File: src/rtl/hamming_secded_dec_pipe.sv
// Pipelined SECDED (extended Hamming) decoder with saturating error-event counters.
// Latency: a codeword accepted in cycle N appears on out_* in cycle N+2; throughput 1 word/cycle.
// Backpressure: a stalled output holds S2 stable, S1 fills behind it, and in_ready drops only when both stages are full.
//
// Optional build macro HAMMING_ERR_INJECT_EN adds port inj_mask, which is XORed into in_code
// at acceptance for in-system fault injection.
module hamming_secded_dec_pipe #(
    parameter int  DATA_W = 8,
    parameter int  CNT_W  = 16,
    // Smallest r with 2^r >= DATA_W + r + 1, covering the legal DATA_W range 4..57.
    localparam int PAR_W  = (DATA_W <= 4)  ? 3 :
                            (DATA_W <= 11) ? 4 :
                            (DATA_W <= 26) ? 5 : 6,
    localparam int CODE_W = DATA_W + PAR_W + 1
) (
    input  logic              clk,
    input  logic              rst_n,
    input  logic              in_valid,
    output logic              in_ready,
    input  logic [CODE_W-1:0] in_code,
`ifdef HAMMING_ERR_INJECT_EN
    input  logic [CODE_W-1:0] inj_mask,
`endif
    output logic              out_valid,
    input  logic              out_ready,
    output logic [DATA_W-1:0] out_data,
    output logic              out_err_single,
    output logic              out_err_double,
    output logic [PAR_W-1:0]  out_syndrome,
    input  logic              clr_cnt,
    output logic [CNT_W-1:0]  cnt_single,
    output logic [CNT_W-1:0]  cnt_double
);

    // Highest legal error position; any larger syndrome cannot be a single-bit error.
    localparam logic [PAR_W-1:0] MAX_POS = PAR_W'(CODE_W - 1);
    localparam logic [CNT_W-1:0] CNT_MAX = '1;

    // Mask of codeword positions whose index has bit b set (positions 1..CODE_W-1).
    function automatic logic [CODE_W-1:0] syn_mask(input int b);
        logic [CODE_W-1:0] m;
        m = '0;
        for (int p = 1; p < CODE_W; p++) begin
            if (((p >> b) & 1) == 1) begin
                m = m | (CODE_W'(1) << p);
            end
        end
        return m;
    endfunction

    // Codeword position of data bit j: the j-th non-power-of-two position, starting at 3.
    function automatic int data_pos(input int j);
        int cnt;
        int pos;
        cnt = 0;
        pos = 0;
        for (int p = 1; p < CODE_W; p++) begin
            if ((p & (p - 1)) != 0) begin
                if (cnt == j) begin
                    pos = p;
                end
                cnt = cnt + 1;
            end
        end
        return pos;
    endfunction

    // ------------------------------------------------------------------
    // Front end: optional fault injection, syndrome and overall parity
    // ------------------------------------------------------------------
    logic [CODE_W-1:0] code_in;

`ifdef HAMMING_ERR_INJECT_EN
    assign code_in = in_code ^ inj_mask;
`else
    assign code_in = in_code;
`endif

    logic [PAR_W-1:0]  syn_c;
    logic              par_c;
    logic [DATA_W-1:0] raw_data_c;

    for (genvar b = 0; b < PAR_W; b++) begin : g_syn
        localparam logic [CODE_W-1:0] MASK = syn_mask(b);
        assign syn_c[b] = ^(code_in & MASK);
    end

    // Parity over every bit including bit 0: a clean word has even overall parity.
    assign par_c = ^code_in;

    // Only the data positions travel past S1; the check bits are fully consumed by syn_c/par_c.
    for (genvar j = 0; j < DATA_W; j++) begin : g_raw
        localparam int POS = data_pos(j);
        assign raw_data_c[j] = code_in[POS];
    end

    // ------------------------------------------------------------------
    // Flow control
    // ------------------------------------------------------------------
    logic s1_vld_q, s1_vld_d;
    logic out_vld_q, out_vld_d;
    logic s2_can_load;
    logic accept;

    assign s2_can_load = !out_vld_q || out_ready;
    assign in_ready    = rst_n && (!s1_vld_q || s2_can_load);
    assign accept      = in_valid && in_ready;

    // ------------------------------------------------------------------
    // Stage 1: data bits, syndrome and parity of the accepted codeword
    // ------------------------------------------------------------------
    logic [DATA_W-1:0] s1_data_q, s1_data_d;
    logic [PAR_W-1:0]  s1_syn_q,  s1_syn_d;
    logic              s1_par_q,  s1_par_d;

    // S1 loads on acceptance, otherwise empties when its word moves into S2.
    always_comb begin
        s1_vld_d  = s1_vld_q;
        s1_data_d = s1_data_q;
        s1_syn_d  = s1_syn_q;
        s1_par_d  = s1_par_q;
        if (accept) begin
            s1_vld_d  = 1'b1;
            s1_data_d = raw_data_c;
            s1_syn_d  = syn_c;
            s1_par_d  = par_c;
        end else if (s2_can_load) begin
            s1_vld_d  = 1'b0;
        end
    end

    // S1 state register.
    always_ff @(posedge clk or negedge rst_n) begin
        if (!rst_n) begin
            s1_vld_q  <= 1'b0;
            s1_data_q <= '0;
            s1_syn_q  <= '0;
            s1_par_q  <= 1'b0;
        end else begin
            s1_vld_q  <= s1_vld_d;
            s1_data_q <= s1_data_d;
            s1_syn_q  <= s1_syn_d;
            s1_par_q  <= s1_par_d;
        end
    end

    // ------------------------------------------------------------------
    // Classification and correction of the S1 word
    // ------------------------------------------------------------------
    logic              syn_nz;
    logic              syn_in_rng;
    logic              flip_en;
    logic              single_c;
    logic              double_c;
    logic [DATA_W-1:0] corr_data_c;

    assign syn_nz     = |s1_syn_q;
    assign syn_in_rng = (s1_syn_q <= MAX_POS);

    // Odd parity means an odd number of flips; with a legal syndrome that is one correctable bit
    // (syndrome 0 means bit 0 itself flipped). Even parity with a nonzero syndrome, or a syndrome
    // pointing past the codeword, cannot be repaired.
    assign flip_en  = s1_par_q && syn_nz && syn_in_rng;
    assign single_c = s1_par_q && (!syn_nz || syn_in_rng);
    assign double_c = (syn_nz && !s1_par_q) || (s1_par_q && syn_nz && !syn_in_rng);

    for (genvar j = 0; j < DATA_W; j++) begin : g_corr
        localparam int POS = data_pos(j);
        assign corr_data_c[j] = s1_data_q[j] ^ (flip_en && (s1_syn_q == PAR_W'(POS)));
    end

    // ------------------------------------------------------------------
    // Stage 2: output register
    // ------------------------------------------------------------------
    logic [DATA_W-1:0] out_dat_q, out_dat_d;
    logic              out_sgl_q, out_sgl_d;
    logic              out_dbl_q, out_dbl_d;
    logic [PAR_W-1:0]  out_syn_q, out_syn_d;

    // S2 takes the S1 word when empty or drained; payload holds otherwise so a stall is stable.
    always_comb begin
        out_vld_d = out_vld_q;
        out_dat_d = out_dat_q;
        out_sgl_d = out_sgl_q;
        out_dbl_d = out_dbl_q;
        out_syn_d = out_syn_q;
        if (s2_can_load) begin
            out_vld_d = s1_vld_q;
            if (s1_vld_q) begin
                out_dat_d = corr_data_c;
                out_sgl_d = single_c;
                out_dbl_d = double_c;
                out_syn_d = s1_syn_q;
            end
        end
    end

    // S2 state register.
    always_ff @(posedge clk or negedge rst_n) begin
        if (!rst_n) begin
            out_vld_q <= 1'b0;
            out_dat_q <= '0;
            out_sgl_q <= 1'b0;
            out_dbl_q <= 1'b0;
            out_syn_q <= '0;
        end else begin
            out_vld_q <= out_vld_d;
            out_dat_q <= out_dat_d;
            out_sgl_q <= out_sgl_d;
            out_dbl_q <= out_dbl_d;
            out_syn_q <= out_syn_d;
        end
    end

    assign out_valid      = out_vld_q;
    assign out_data       = out_dat_q;
    assign out_err_single = out_sgl_q;
    assign out_err_double = out_dbl_q;
    assign out_syndrome   = out_syn_q;

    // ------------------------------------------------------------------
    // Error-event counters
    // ------------------------------------------------------------------
    logic             out_hs;
    logic [CNT_W-1:0] cnt_sgl_q, cnt_sgl_d;
    logic [CNT_W-1:0] cnt_dbl_q, cnt_dbl_d;

    // A word is counted once, when the consumer actually takes it.
    assign out_hs = out_vld_q && out_ready;

    // Saturating increment on a flagged handshake; a clear request overrides any increment.
    always_comb begin
        cnt_sgl_d = cnt_sgl_q;
        cnt_dbl_d = cnt_dbl_q;
        if (clr_cnt) begin
            cnt_sgl_d = '0;
            cnt_dbl_d = '0;
        end else if (out_hs) begin
            if (out_sgl_q && (cnt_sgl_q != CNT_MAX)) begin
                cnt_sgl_d = cnt_sgl_q + 1'b1;
            end
            if (out_dbl_q && (cnt_dbl_q != CNT_MAX)) begin
                cnt_dbl_d = cnt_dbl_q + 1'b1;
            end
        end
    end

    // Counter state register.
    always_ff @(posedge clk or negedge rst_n) begin
        if (!rst_n) begin
            cnt_sgl_q <= '0;
            cnt_dbl_q <= '0;
        end else begin
            cnt_sgl_q <= cnt_sgl_d;
            cnt_dbl_q <= cnt_dbl_d;
        end
    end

    assign cnt_single = cnt_sgl_q;
    assign cnt_double = cnt_dbl_q;

endmodule

File: config.mk
export PLATFORM = asap7
export DESIGN_NAME = hamming_secded_dec_pipe
export DESIGN_NICKNAME = d
export VERILOG_FILES = /design/src/rtl/hamming_secded_dec_pipe.sv
export SDC_FILE = /design/constraint.sdc
export NUM_CORES = 1
export LEC_CHECK = 0
export BUFFER_PORTS_ARGS = -buffer_cell BUFx2_ASAP7_75t_R
export CELL_PAD_IN_SITES_DETAIL_PLACEMENT = 1
export CELL_PAD_IN_SITES_GLOBAL_PLACEMENT = 1
export CORE_MARGIN = 2
export CORE_UTILIZATION = 41
export CORNER = BC
export DETAILED_ROUTE_END_ITERATION = 16
export PLACE_DENSITY_LB_ADDON = 0.1
export SLEW_MARGIN = 5
export SYNTH_ARGS = -nofsm -noshare
export SYNTH_HDL_FRONTEND = slang
export SYNTH_SLANG_ARGS = --single-unit
File: constraint.sdc
# times in ps, capacitances in fF
create_clock -name clk -period 200 [get_ports clk]
set_input_delay 50 -clock clk [delete_from_list [all_inputs] [get_ports clk]]
set_output_delay 50 -clock clk [all_outputs]
set_load 5 [all_outputs]
---- Yosys cells after proc, flatten, opt, wreduce, memory -nomap -nowiden ----
Index checks and enable logic that the tools add are counted.
W data, S select, Z words.
word-level totals
  input port bits ......................... 18
  register bits ........................... 61
  output and inout port bits .............. 48
  word-level logic and storage cells ...... 80
operators by class
  mux-type cells .......................... 8
  bitwise logic cells ..................... 8
  $add $sub $neg .......................... 2
  equality and inequality tests ........... 10
  magnitude comparators ................... 1
  reductions and logical operators ........ 40
operators with widths
  operator                 count
  $mux W16                 6
  $reduce_xor A13 Y1       5
  $add A16 B1 Y16 const B  2
  $ne A16 B16 Y1 const B   2
  $logic_and A1 B1 Y1      18
  $eq A4 B4 Y1 const B     4
  $eq A4 B3 Y1 const B     3
  $reduce_bool A2 Y1       4
  $xor A1 B1 Y1            8
  $reduce_and A2 Y1        3
  $logic_not A1 Y1         5
  $eq A4 B2 Y1 const B     1
  $le A4 B4 Y1 const B     1
  $logic_or A1 B1 Y1       4
  $reduce_or A4 Y1         1
  $mux W1                  2

---- Depth between registers and ports, before layout ----
Gate-level depths: netlist (run 1).
  depth in word-level cells ............... 6
  mapped depth ............................ 6
  gate-level depth less buffers ........... 5

---- Worst setup path before layout (run 1) ----
OpenSTA, ideal clock, no wires.
  kind .................................... reg2reg
  start ................................... register cnt_dbl_q[0] (netlist: cnt_double[0])
  end ..................................... register cnt_dbl_q[11] (netlist: cnt_double[11])
  period minus slack after synthesis ...... 209.5 ps
  stages on the path, launching flop included .. 7
  buffers on the path ..................... 1
  arrival time ............................ 194.9 ps
  data required time ...................... 185.3 ps
  setup time .............................. 14.7 ps
  setup slack ............................. -9.5 ps
  path through ............................ DFFASRHQNx1 OR4x1 OR2x2 OAI21x1 BUFx6f OA21x2 OA21x2
between the ends
  word-level cells in the longest chain between the ends .. 4
  elaborated cells between the ends (all ways) .. 8
  those cells by class .................... add/sub: 1; eq/ne: 1; mux: 3; reduce/logical: 3
ends and longest elaborated chain
  what                                               line      source
  from (decl)                                        226       logic [CNT_W-1:0] cnt_dbl_q, cnt_dbl_d;
  from (signal assigned)                             255       cnt_dbl_q <= cnt_dbl_d;
  $add A16 B1 Y16 or $ne A16 B16 Y1 (tied branches)  243, 242
  $mux W16 or $logic_and A1 B1 Y1 (tied branches)    242       if (out_dbl_q && (cnt_dbl_q != CNT_MAX)) begin
  $mux W16 or $reduce_bool A2 Y1 (tied branches)     --
  $mux W16 or $reduce_and A2 Y1 (tied branches)      --
Several ways; a longest one is shown, not always the timed one. The select of a mux whose other input is x is not followed.
A chain may end at the register's enable or synchronous reset.

---- Worst setup path in the final report (run 1) ----
  start ................................... register s1_vld_q
  end ..................................... output port in_ready
between the ends
  word-level cells in the longest chain between the ends .. 3
ends and longest elaborated chain
  what                    line  source
  from (decl)             100   logic s1_vld_q, s1_vld_d;
  from (signal assigned)  140   s1_vld_q <= s1_vld_d;
  $logic_not A1 Y1        106   assign in_ready = rst_n && (!s1_vld_q || s2_can_load);
  $logic_or A1 B1 Y1      106
  $logic_and A1 B1 Y1     106
  to (decl)               19    output logic in_ready,
No other way between the ends.

==> results of run 1 <==
==> state kept, by name, summed over array words and instances, names as in the netlist, 4 cells and up <==
name / flops
cnt_single: 16
out_data: 8
out_syndrome: 4
cnt_double: 16
s1_syn_q: 4
s1_data_q: 8
==> cell families after synthesis <==
family,count (synthesis),synth area share
AND/OR/NAND/NOR,112,0.209
XOR/XNOR,33,0.105
flip-flops,61,0.459
buffers and inverters,67,0.0665
other,1,0.000868
AO/OA/AOI/OAI,75,0.160
==> cells in the mapped netlist <==
cell | instances | area [µm²]
DFFASRHQNx1 | 61 | 23.1
INVx1 | 55 | 2.41
OR3x1 | 26 | 2.27
XNOR2x2 | 25 | 4.01
AO21x1 | 23 | 2.01
OAI21x1 | 19 | 2.22
NOR2x1 | 18 | 1.57
AND2x2 | 14 | 1.22
OA21x2 | 13 | 1.33
OA211x2 | 12 | 1.40
BUFx2 | 11 | 0.802
AND3x1 | 10 | 0.875
OR2x2 | 10 | 0.875
OR4x1 | 8 | 0.816
NAND2x1 | 7 | 0.612
OR5x1 | 7 | 0.816
XOR2x2 | 7 | 1.12
AND5x1 | 5 | 0.583
AOI21x1 | 5 | 0.583
NOR3x1 | 2 | 0.321
OR2x4 | 2 | 0.233
AND3x2 | 1 | 0.102
AND4x1 | 1 | 0.102
AO31x2 | 1 | 0.233
AO32x1 | 1 | 0.117
AOI211x1 | 1 | 0.175
BUFx6f | 1 | 0.146
OR3x2 | 1 | 0.102
TIEHIx1 | 1 | 0.0437
XNOR2x1 | 1 | 0.175
==> power groups by stage <==
stage,logic (W),registers (W),clock network (W)
global placement,0.000498,0.000470,0
global route,0.000529,0.000468,0.000391
floorplan,0.000391,0.000463,0
detailed placement,0.000502,0.000472,0
CTS,0.000510,0.000464,0.000375
finish,0.000505,0.000464,0.000370
==> layer usage <==
metal / global-route usage / part of all wire / wire, µm
M6: 0 / 0 / 0
M5: 0.0215 / 0.032 / 36
M7: 0 / 0 / 0
M4: 0.0215 / 0.070 / 80
M3: 0.133 / 0.52 / 589
M2: 0.126 / 0.38 / 431
==> path summary, 6_finish.rpt <==
kind                                        to  slack [ps]      startpoint
worst max register to register  cnt_single[14]           3   cnt_single[4]
max in group asynchronous        cnt_double[0]         122           rst_n
worst max-delay path                  in_ready          -5        s1_vld_q
min in group clk                     out_valid          16       out_ready
worst min-delay path              s1_data_q[5]          16           rst_n
worst min register to register  out_err_single          41  out_err_single
==> layout make-up <==
type / count / area, µm²
Fill cell: 896 / 53.3
Multi-Input combinational cell: 220 / 23.9
Sequential cell: 61 / 23.1
Timing Repair Buffer: 115 / 9.45
Tie cell: 61 / 2.67
Inverter: 55 / 2.41
Tap cell: 80 / 2.33
Clock buffer: 16 / 1.79
==> worst max-delay path, delay by kind of cell (launching register included) <==
family / cells / cell delay [ps]
flip-flops: 1 / 48
AND/OR/NAND/NOR: 2 / 46
buffers and inverters: 1 / 14
==> stage by stage <==
| stage | area, µm² | std cells | total power [W] | utilization | setup TNS (ps) |
|---|---|---|---|---|---|
| CTS | 65.1 | 602 | 0.00135 | 0.548 | -14.6 |
| finish | 65.7 | 608 | 0.00134 | 0.552 | -5.10 |
| global route | 65.7 | 608 | 0.00139 | 0.552 | -15.4 |
| global placement | 62.9 | 581 | 0.000969 | 0.528 | 0 |
| floorplan | 53.0 | 409 | 0.000854 | - | -49.5 |
| detailed placement | 62.9 | 581 | 0.000974 | 0.528 | 0 |
==> repair_timing <==
item | in CTS | in global routing
hold buffers | 1 | 0
setup endpoints to repair | 2 | 11
gates cloned | 1 | 0
setup buffers | 3 | 7
gates resized for setup | 3 | 0
hold endpoints to repair | 2 | 0
pin swaps | 2 | 10
==> flow_summary.json, run 1 <==
{
  "status": "finished, violations left",
  "violations": "negative setup slack",
  "start_util": 0.424,
  "syn_to_final_growth_pct": 30.3,
  "vias": 3708,
  "syn_area_per_cell_um2": 0.144,
  "synthDistinctLibCells": 30,
  "hold-worst-slack_ps": 15.6,
  "switchingPower_w": 0.000473,
  "mostFrequentLayoutCells": "70 x BUFx2, 61 x DFFASRHQNx1, 61 x TIEHIx1",
  "place_congestion": 0.533,
  "period_share": 1.03,
  "hold_class": "in2async",
  "slew_viol_final": 0,
  "antennaDiodeCount": 0,
  "setup_slack_ps": -5.10,
  "firstDrtPassIters": 3,
  "hold_viol_final": 0,
  "path_clk_slew_ps": 14,
  "rsz0062_at_grt": "true",
  "p_per_area_nw_per_um2": 20400,
  "grt_pass1_vias": 3741,
  "netlist_instances": 349,
  "critPathKind": "reg2out",
  "fmax_mhz": 4880,
  "synth-seq-area-share": 0.459,
  "cts_max_level": 3,
  "cp-end-kind": "output pin",
  "viasPerCell": 6.10,
  "cts.sinks": 61,
  "startpoint_type": "register",
  "cts_tree": "done",
  "finalWirelength_um": 1140,
  "grt_first_pass_wirelength_um": 1850,
  "sequentialPowerShare": 0.346,
  "io_buffer_count": 65,
  "clkPwrFrac": 0.276,
  "io_pins": 66,
  "place_ws_ps": 1.59,
  "peakVddDrop_mv": 9.87,
  "leakagePower_nw": 37.3,
  "cp_data_required_time_ps": 150,
  "cp_max_fo": 3,
  "internal-power_w": 0.000866,
  "cts_root_buffer": "BUFx4",
  "crit_arrival_ps": 155,
  "core_um2": 119,
  "clock_path_buffers": 2,
  "syn_area_um2": 50.4,
  "drive_gt1_frac": 0.413,
  "swShare": 0.353,
  "ys_warn_count": 1,
  "overflow": 0,
  "fp.dieW_um": 15.1,
  "worstMarginPinSlew_ps": 147,
  "ys_seq_elements": 61,
  "cts_made_buffers": 9,
  "critPathMaxStageDelay_ps": 48,
  "clock_skew_ps": 2.89,
  "dieArea_um2": 228,
  "drtIter0Drc": 87,
  "layout_commonest_cell": "BUFx2",
  "reg2reg_depth": 5,
  "grt_max_degree": 60,
  "cap_violations": 0,
  "drc": 0,
  "final-setup-viol-count": 1,
  "finalNetCount": 541,
  "drtAntennaViolNets": 0,
  "comb_power_share": 0.378,
  "clk_latency_ps": 46,
  "place_hpwl_um": 889,
  "wl_per_cell_um": 1.87,
  "fp.dieH_um": 15.1,
  "slew_headroom": 0.542,
  "grtUsageTotal": 0.0622,
  "min_period_ps": 205,
  "crit_path_cell_trace": "OR3x1 > AND2x2 > BUFx6f",
  "rows": 40,
  "crit_slowest_cell": "DFFASRHQNx1"
}
Power figures use the tool's default switching activity.
==> inputs of run 2 (changes only) <==
--- a/config.mk
+++ b/config.mk
@@ -5,7 +5,7 @@
 export SDC_FILE = /design/constraint.sdc
 export NUM_CORES = 1
 export LEC_CHECK = 0
-export BUFFER_PORTS_ARGS = -buffer_cell BUFx2_ASAP7_75t_R
+export BUFFER_PORTS_ARGS = -buffer_cell BUFx3_ASAP7_75t_R
 export CELL_PAD_IN_SITES_DETAIL_PLACEMENT = 1
 export CELL_PAD_IN_SITES_GLOBAL_PLACEMENT = 1
 export CORE_MARGIN = 2
@@ -13,6 +13,8 @@
 export CORNER = BC
 export DETAILED_ROUTE_END_ITERATION = 16
 export PLACE_DENSITY_LB_ADDON = 0.1
+export RECOVER_POWER = 50
+export SETUP_SLACK_MARGIN = 5.0
 export SLEW_MARGIN = 5
 export SYNTH_ARGS = -nofsm -noshare
 export SYNTH_HDL_FRONTEND = slang
==> run 2 against run 1 <==
The run still ends with negative setup slack unresolved; clock-buffer cell count fell by 1; cell count shrank 0.33%; cell area grew 1.8%; global-route usage increased by 0.12 points; worst setup slack worse by 5.6 ps; first-iteration DRC count grew 32%; power rose by 2.4%; combinational power increased by 5.9%; fmax decreased by 2.7%; critical path type unchanged; critical endpoint unchanged; largest cell class unchanged; highest routed layer unchanged.
==> flow_summary.json, run 2 (synthesis results as in run 1) <==
{
  "mostFrequentLayoutCells": "108 x BUFx3, 61 x DFFASRHQNx1, 61 x TIEHIx1",
  "grt_first_pass_wirelength_um": 1850,
  "slew_headroom": 0.692,
  "min_period_ps": 211,
  "finalWirelength_um": 1170,
  "place_hpwl_um": 895,
  "cts_max_level": 3,
  "startpoint_type": "register",
  "peakVddDrop_mv": 7.66,
  "fmax_mhz": 4750,
  "place_congestion": 0.521,
  "crit_buf_inv": 2,
  "critPathTopFamily": "flip-flops",
  "hold_viol_final": 0,
  "core_um2": 119,
  "drtAntennaViolNets": 0,
  "layout_commonest_cell": "BUFx3",
  "place_area_um2": 63.7,
  "final-setup-viol-count": 1,
  "cts_made_buffers": 9,
  "firstDrtPassIters": 3,
  "cts_tree": "done",
  "rsz0062_at_grt": "true",
  "rows": 40,
  "clk_latency_ps": 45,
  "worstMarginPinSlew_ps": 98.7,
  "cp-end-kind": "output pin",
  "crit_arrival_ps": 161,
  "path_clk_slew_ps": 15,
  "critPathMaxStageDelay_ps": 43,
  "total_power_w": 0.00137,
  "overflow": 0,
  "drc": 0,
  "status": "finished, violations left",
  "setup_slack_ps": -10.7,
  "period_share": 1.05,
  "critPathKind": "reg2out",
  "drtIter0Drc": 115,
  "fp.dieH_um": 15.1,
  "p_per_area_nw_per_um2": 20500,
  "grtUsageTotal": 0.0634,
  "violations": "negative setup slack",
  "dieArea_um2": 228,
  "cts_root_buffer": "BUFx4",
  "cp_data_required_time_ps": 150,
  "cap_violations": 0,
  "leakagePower_nw": 39.4,
  "viasPerCell": 6.29,
  "post-place-cells": 580,
  "vias": 3812,
  "tns_ps": -10.7,
  "final_cells": 606,
  "wl_per_cell_um": 1.92,
  "hold_class": "in2reg",
  "hold-worst-slack_ps": 13.3,
  "clock_skew_ps": 2.76,
  "stdcell_area_um2": 66.9,
  "syn_to_final_growth_pct": 32.7,
  "cts.sinks": 61,
  "fp.dieW_um": 15.1,
  "final.fill_count": 849,
  "drive_gt1_frac": 0.428,
  "slew_viol_final": 0,
  "antennaDiodeCount": 0,
  "io_buffer_count": 65,
  "cp_max_fo": 2,
  "finalNetCount": 540,
  "crit_path_cell_trace": "BUFx3 > OR3x1 > AND2x2 > BUFx6f",
  "crit_slowest_cell": "DFFASRHQNx1",
  "io_pins": 66,
  "grt_max_degree": 62,
  "grt_pass1_vias": 3587,
  "clock_path_buffers": 2,
  "start_util": 0.424
}
-- run 2: changes by cell type in the layout (fill, tap and decap cells not counted), sizes merged --
cell	change
BUF	-2
-- run 2: through the flow --
stage,utilization,worst slack [ps]
3_5_place_dp,0.536,3.01
3_3_place_gp,0.536,5.90
6_report,0.562,-10.7
4_1_cts,0.558,-15.0
5_1_grt,0.562,-18.6
2_1_floorplan,-,-8.56
-- run 2: path summary, 6_finish.rpt --
| check | end | slack (ps) | cells after the start | start |
|---|---|---|---|---|
| max | in_ready | -11 | 4 | out_valid |
| min | out_valid | 13 | 2 | out_ready |
| max reg2reg | cnt_single[15] | 1 | 5 | cnt_single[1] |
| min reg2reg | out_err_single | 40 | 1 | out_err_single |
| max in group asynchronous | s1_vld_q | 144 | 2 | rst_n |
| min in group asynchronous | out_data[1] | 22 | 2 | rst_n |
-- run 2: repair_timing --
item	CTS	global route
pin swaps	12	12
hold buffers	0	0
gates resized for setup	4	10
setup endpoints to repair	10	33
cloned	1	0
setup buffers	7	4
-- run 2: layout make-up --
class                   count  area, µm²  area share
clock buffers              15       1.78      0.0266
inverters                  55       2.51      0.0375
well taps                  80       2.33      0.0349
multi-input cells         220       24.1       0.361
tie cells                  61       2.67      0.0399
flip-flops and latches     61       23.1       0.346
repair buffers            114       10.3       0.154
-- run 2: where the power goes --
part           internal, W  leakage [nW]  switching, W
registers         0.000415          6.54     0.0000480
clock network     0.000215          1.42      0.000159
logic             0.000265          31.4      0.000270
-- run 2: routing by layer --
metal  vias up  wire length, µm  GRT usage
M5           0               38     0.0197
M4          49               90     0.0271
M7           -                0          0
M1        1449                -          -
M2        2139              439      0.131
M3         175              598      0.131
M6           0                0          0
==> inputs of run 3 (changes only) <==
--- a/config.mk
+++ b/config.mk
@@ -9,7 +9,7 @@
 export CELL_PAD_IN_SITES_DETAIL_PLACEMENT = 1
 export CELL_PAD_IN_SITES_GLOBAL_PLACEMENT = 1
 export CORE_MARGIN = 2
-export CORE_UTILIZATION = 41
+export CORE_UTILIZATION = 46
 export CORNER = BC
 export DETAILED_ROUTE_END_ITERATION = 16
 export PLACE_DENSITY_LB_ADDON = 0.1
==> constraint.sdc (replaced) <==
# times in ps, capacitances in fF
create_clock -name clk -period 210 [get_ports clk]
set_input_delay 52.5 -clock clk [delete_from_list [all_inputs] [get_ports clk]]
set_output_delay 52.5 -clock clk [all_outputs]
set_load 5 [all_outputs]
==> run 3 against run 2 <==
The flow now finishes without violations; die area fell by 8.1%; sequential power shrank 5.4%; register-to-register slack improved by 5 ps; power decreased by 8.7%; wire length is 2.1% lower; cell area decreased by 2.6%; sequential share of layout area increased by 0.91 points; cell count is 2.5% lower; largest cell class unchanged.
==> flow_summary.json, run 3 (synthesis results as in run 1) <==
{
  "layout_commonest_cell": "BUFx3",
  "firstDrtPassIters": 3,
  "drtIter0Drc": 98,
  "cp_data_required_time_ps": 242,
  "crit_arrival_ps": 236,
  "vias": 3713,
  "hold_viol_final": 0,
  "min_period_ps": 204,
  "worstHoldStart": "out_ready",
  "grt_max_degree": 62,
  "cts_tree": "done",
  "grtUsageTotal": 0.0673,
  "utilization": 0.613,
  "core_um2": 106,
  "hold_class": "in2reg",
  "peakVddDrop_mv": 5.36,
  "path_clk_slew_ps": 22,
  "io_pins": 66,
  "rsz0062_at_grt": "true",
  "finalNetCount": 529,
  "slew_viol_final": 0,
  "hold_buffers": 0,
  "cp-startpoint": "cnt_single[3]",
  "dieArea_um2": 209,
  "rows": 38,
  "antennaDiodeCount": 0,
  "io_buffer_count": 65,
  "finalWirelength_um": 1140,
  "tns_ps": 0,
  "cap_violations": 0,
  "cp-end-kind": "register",
  "place_congestion": 0.553,
  "cts_made_buffers": 9,
  "slew_headroom": 0.529,
  "startpoint_type": "register",
  "cts_max_level": 3,
  "clock_skew_ps": 3.56,
  "worstMarginPinSlew_ps": 151,
  "mostFrequentLayoutCells": "98 x BUFx3, 61 x DFFASRHQNx1, 61 x TIEHIx1",
  "final-setup-viol-count": 0,
  "place_hpwl_um": 887,
  "cts.sinks": 61,
  "fp.dieW_um": 14.5,
  "clock_path_buffers": 2,
  "status": "complete, no violations",
  "start_util": 0.474,
  "p_per_area_nw_per_um2": 19200,
  "cts_root_buffer": "BUFx2",
  "critPathKind": "reg2reg",
  "r2r_start": "cnt_single[3]",
  "drc": 0,
  "period_share": 0.970,
  "viasPerCell": 6.28,
  "cp_max_fo": 4,
  "wl_per_cell_um": 1.93,
  "overflow": 0,
  "fp.dieH_um": 14.5,
  "fmax_mhz": 4910,
  "clk_latency_ps": 46,
  "grt_pass1_vias": 3609,
  "syn_to_final_growth_pct": 29.3,
  "leakagePower_nw": 37.2,
  "drtAntennaViolNets": 0,
  "drive_gt1_frac": 0.398,
  "grt_first_pass_wirelength_um": 1830
}
run 3: changes by cell type in the layout (fill, tap and decap cells not counted), moves of 2 or more:
cell,delta
BUFx3,-10
BUFx2,+9
BUFx4,-9
INVx1,+5
INVx2,-4
AND3x1,+2
BUFx6f,-2
BUFx8,+2
run 3: what timing repair did:
item	4_1_cts	5_1_grt
gates resized for setup	2	4
setup endpoints to repair	3	15
setup buffers	5	5
pin swaps	3	8
gates cloned	0	1
run 3: metal layers:
layer  routed length [µm]  track usage  up-vias
M3                    602        0.146      186
M1                      -            -     1428
M4                     94       0.0256       49
M5                     42       0.0285        0
M7                      0            0        -
M6                      0            0        0
M2                    401        0.127     2050
run 3: critical path, cell delays in order (launching register included):
cell         delay [ps]
DFFASRHQNx1          46
OR5x1                45
OR3x2                32
OR3x1                29
OR4x1                29
AOI21x1               9
run 3: where the power goes:
| part | leakage (nW) | switching [W] | internal (W) | total (W) |
|---|---|---|---|---|
| Combinational | 29.5 | 0.000253 | 0.000245 | 0.000498 |
| Sequential | 6.54 | 0.0000455 | 0.000393 | 0.000438 |
| Clock | 1.16 | 0.000152 | 0.000164 | 0.000316 |
| Total | 37.2 | 0.000450 | 0.000802 | 0.00125 |
run 3: final timing paths:
| check | endpoint | slack, ps | cells after the start |
|---|---|---|---|
| min in group asynchronous | s1_data_q[0] | 36 | 2 |
| worst min register to register | out_err_single | 41 | 1 |
| worst min-delay path | out_valid | 14 | 2 |
| worst max register to register | cnt_single[12] | 6 | 5 |
| worst max-delay path | cnt_single[12] | 6 | 5 |
| max in group asynchronous | cnt_single[5] | 133 | 2 |
run 3: area by class of cell:
cell class	instances	area, µm²
inverter	55	2.42
clock buffer	15	1.56
timing repair buffer	103	9.23
sequential	61	23.1
fill	825	41.2
tie	61	2.67
tap	76	2.22
multi-input combinational	220	23.9
run 3: through the flow:
step | worst slack [ps] | total power [W] | std cells | hold slack (ps) | instance area (µm²)
after floorplan | 1.02 | 0.000813 | 409 | 35.6 | 53.0
after global placement | 10.4 | 0.000936 | 565 | 40.1 | 62.5
after detailed placement | 6.81 | 0.000942 | 565 | 41.0 | 62.5
after CTS | 3.98 | 0.00125 | 585 | 11.7 | 64.5
after global routing | -0.998 | 0.00129 | 591 | 9.35 | 65.2
final | 6.34 | 0.00125 | 591 | 14.1 | 65.2
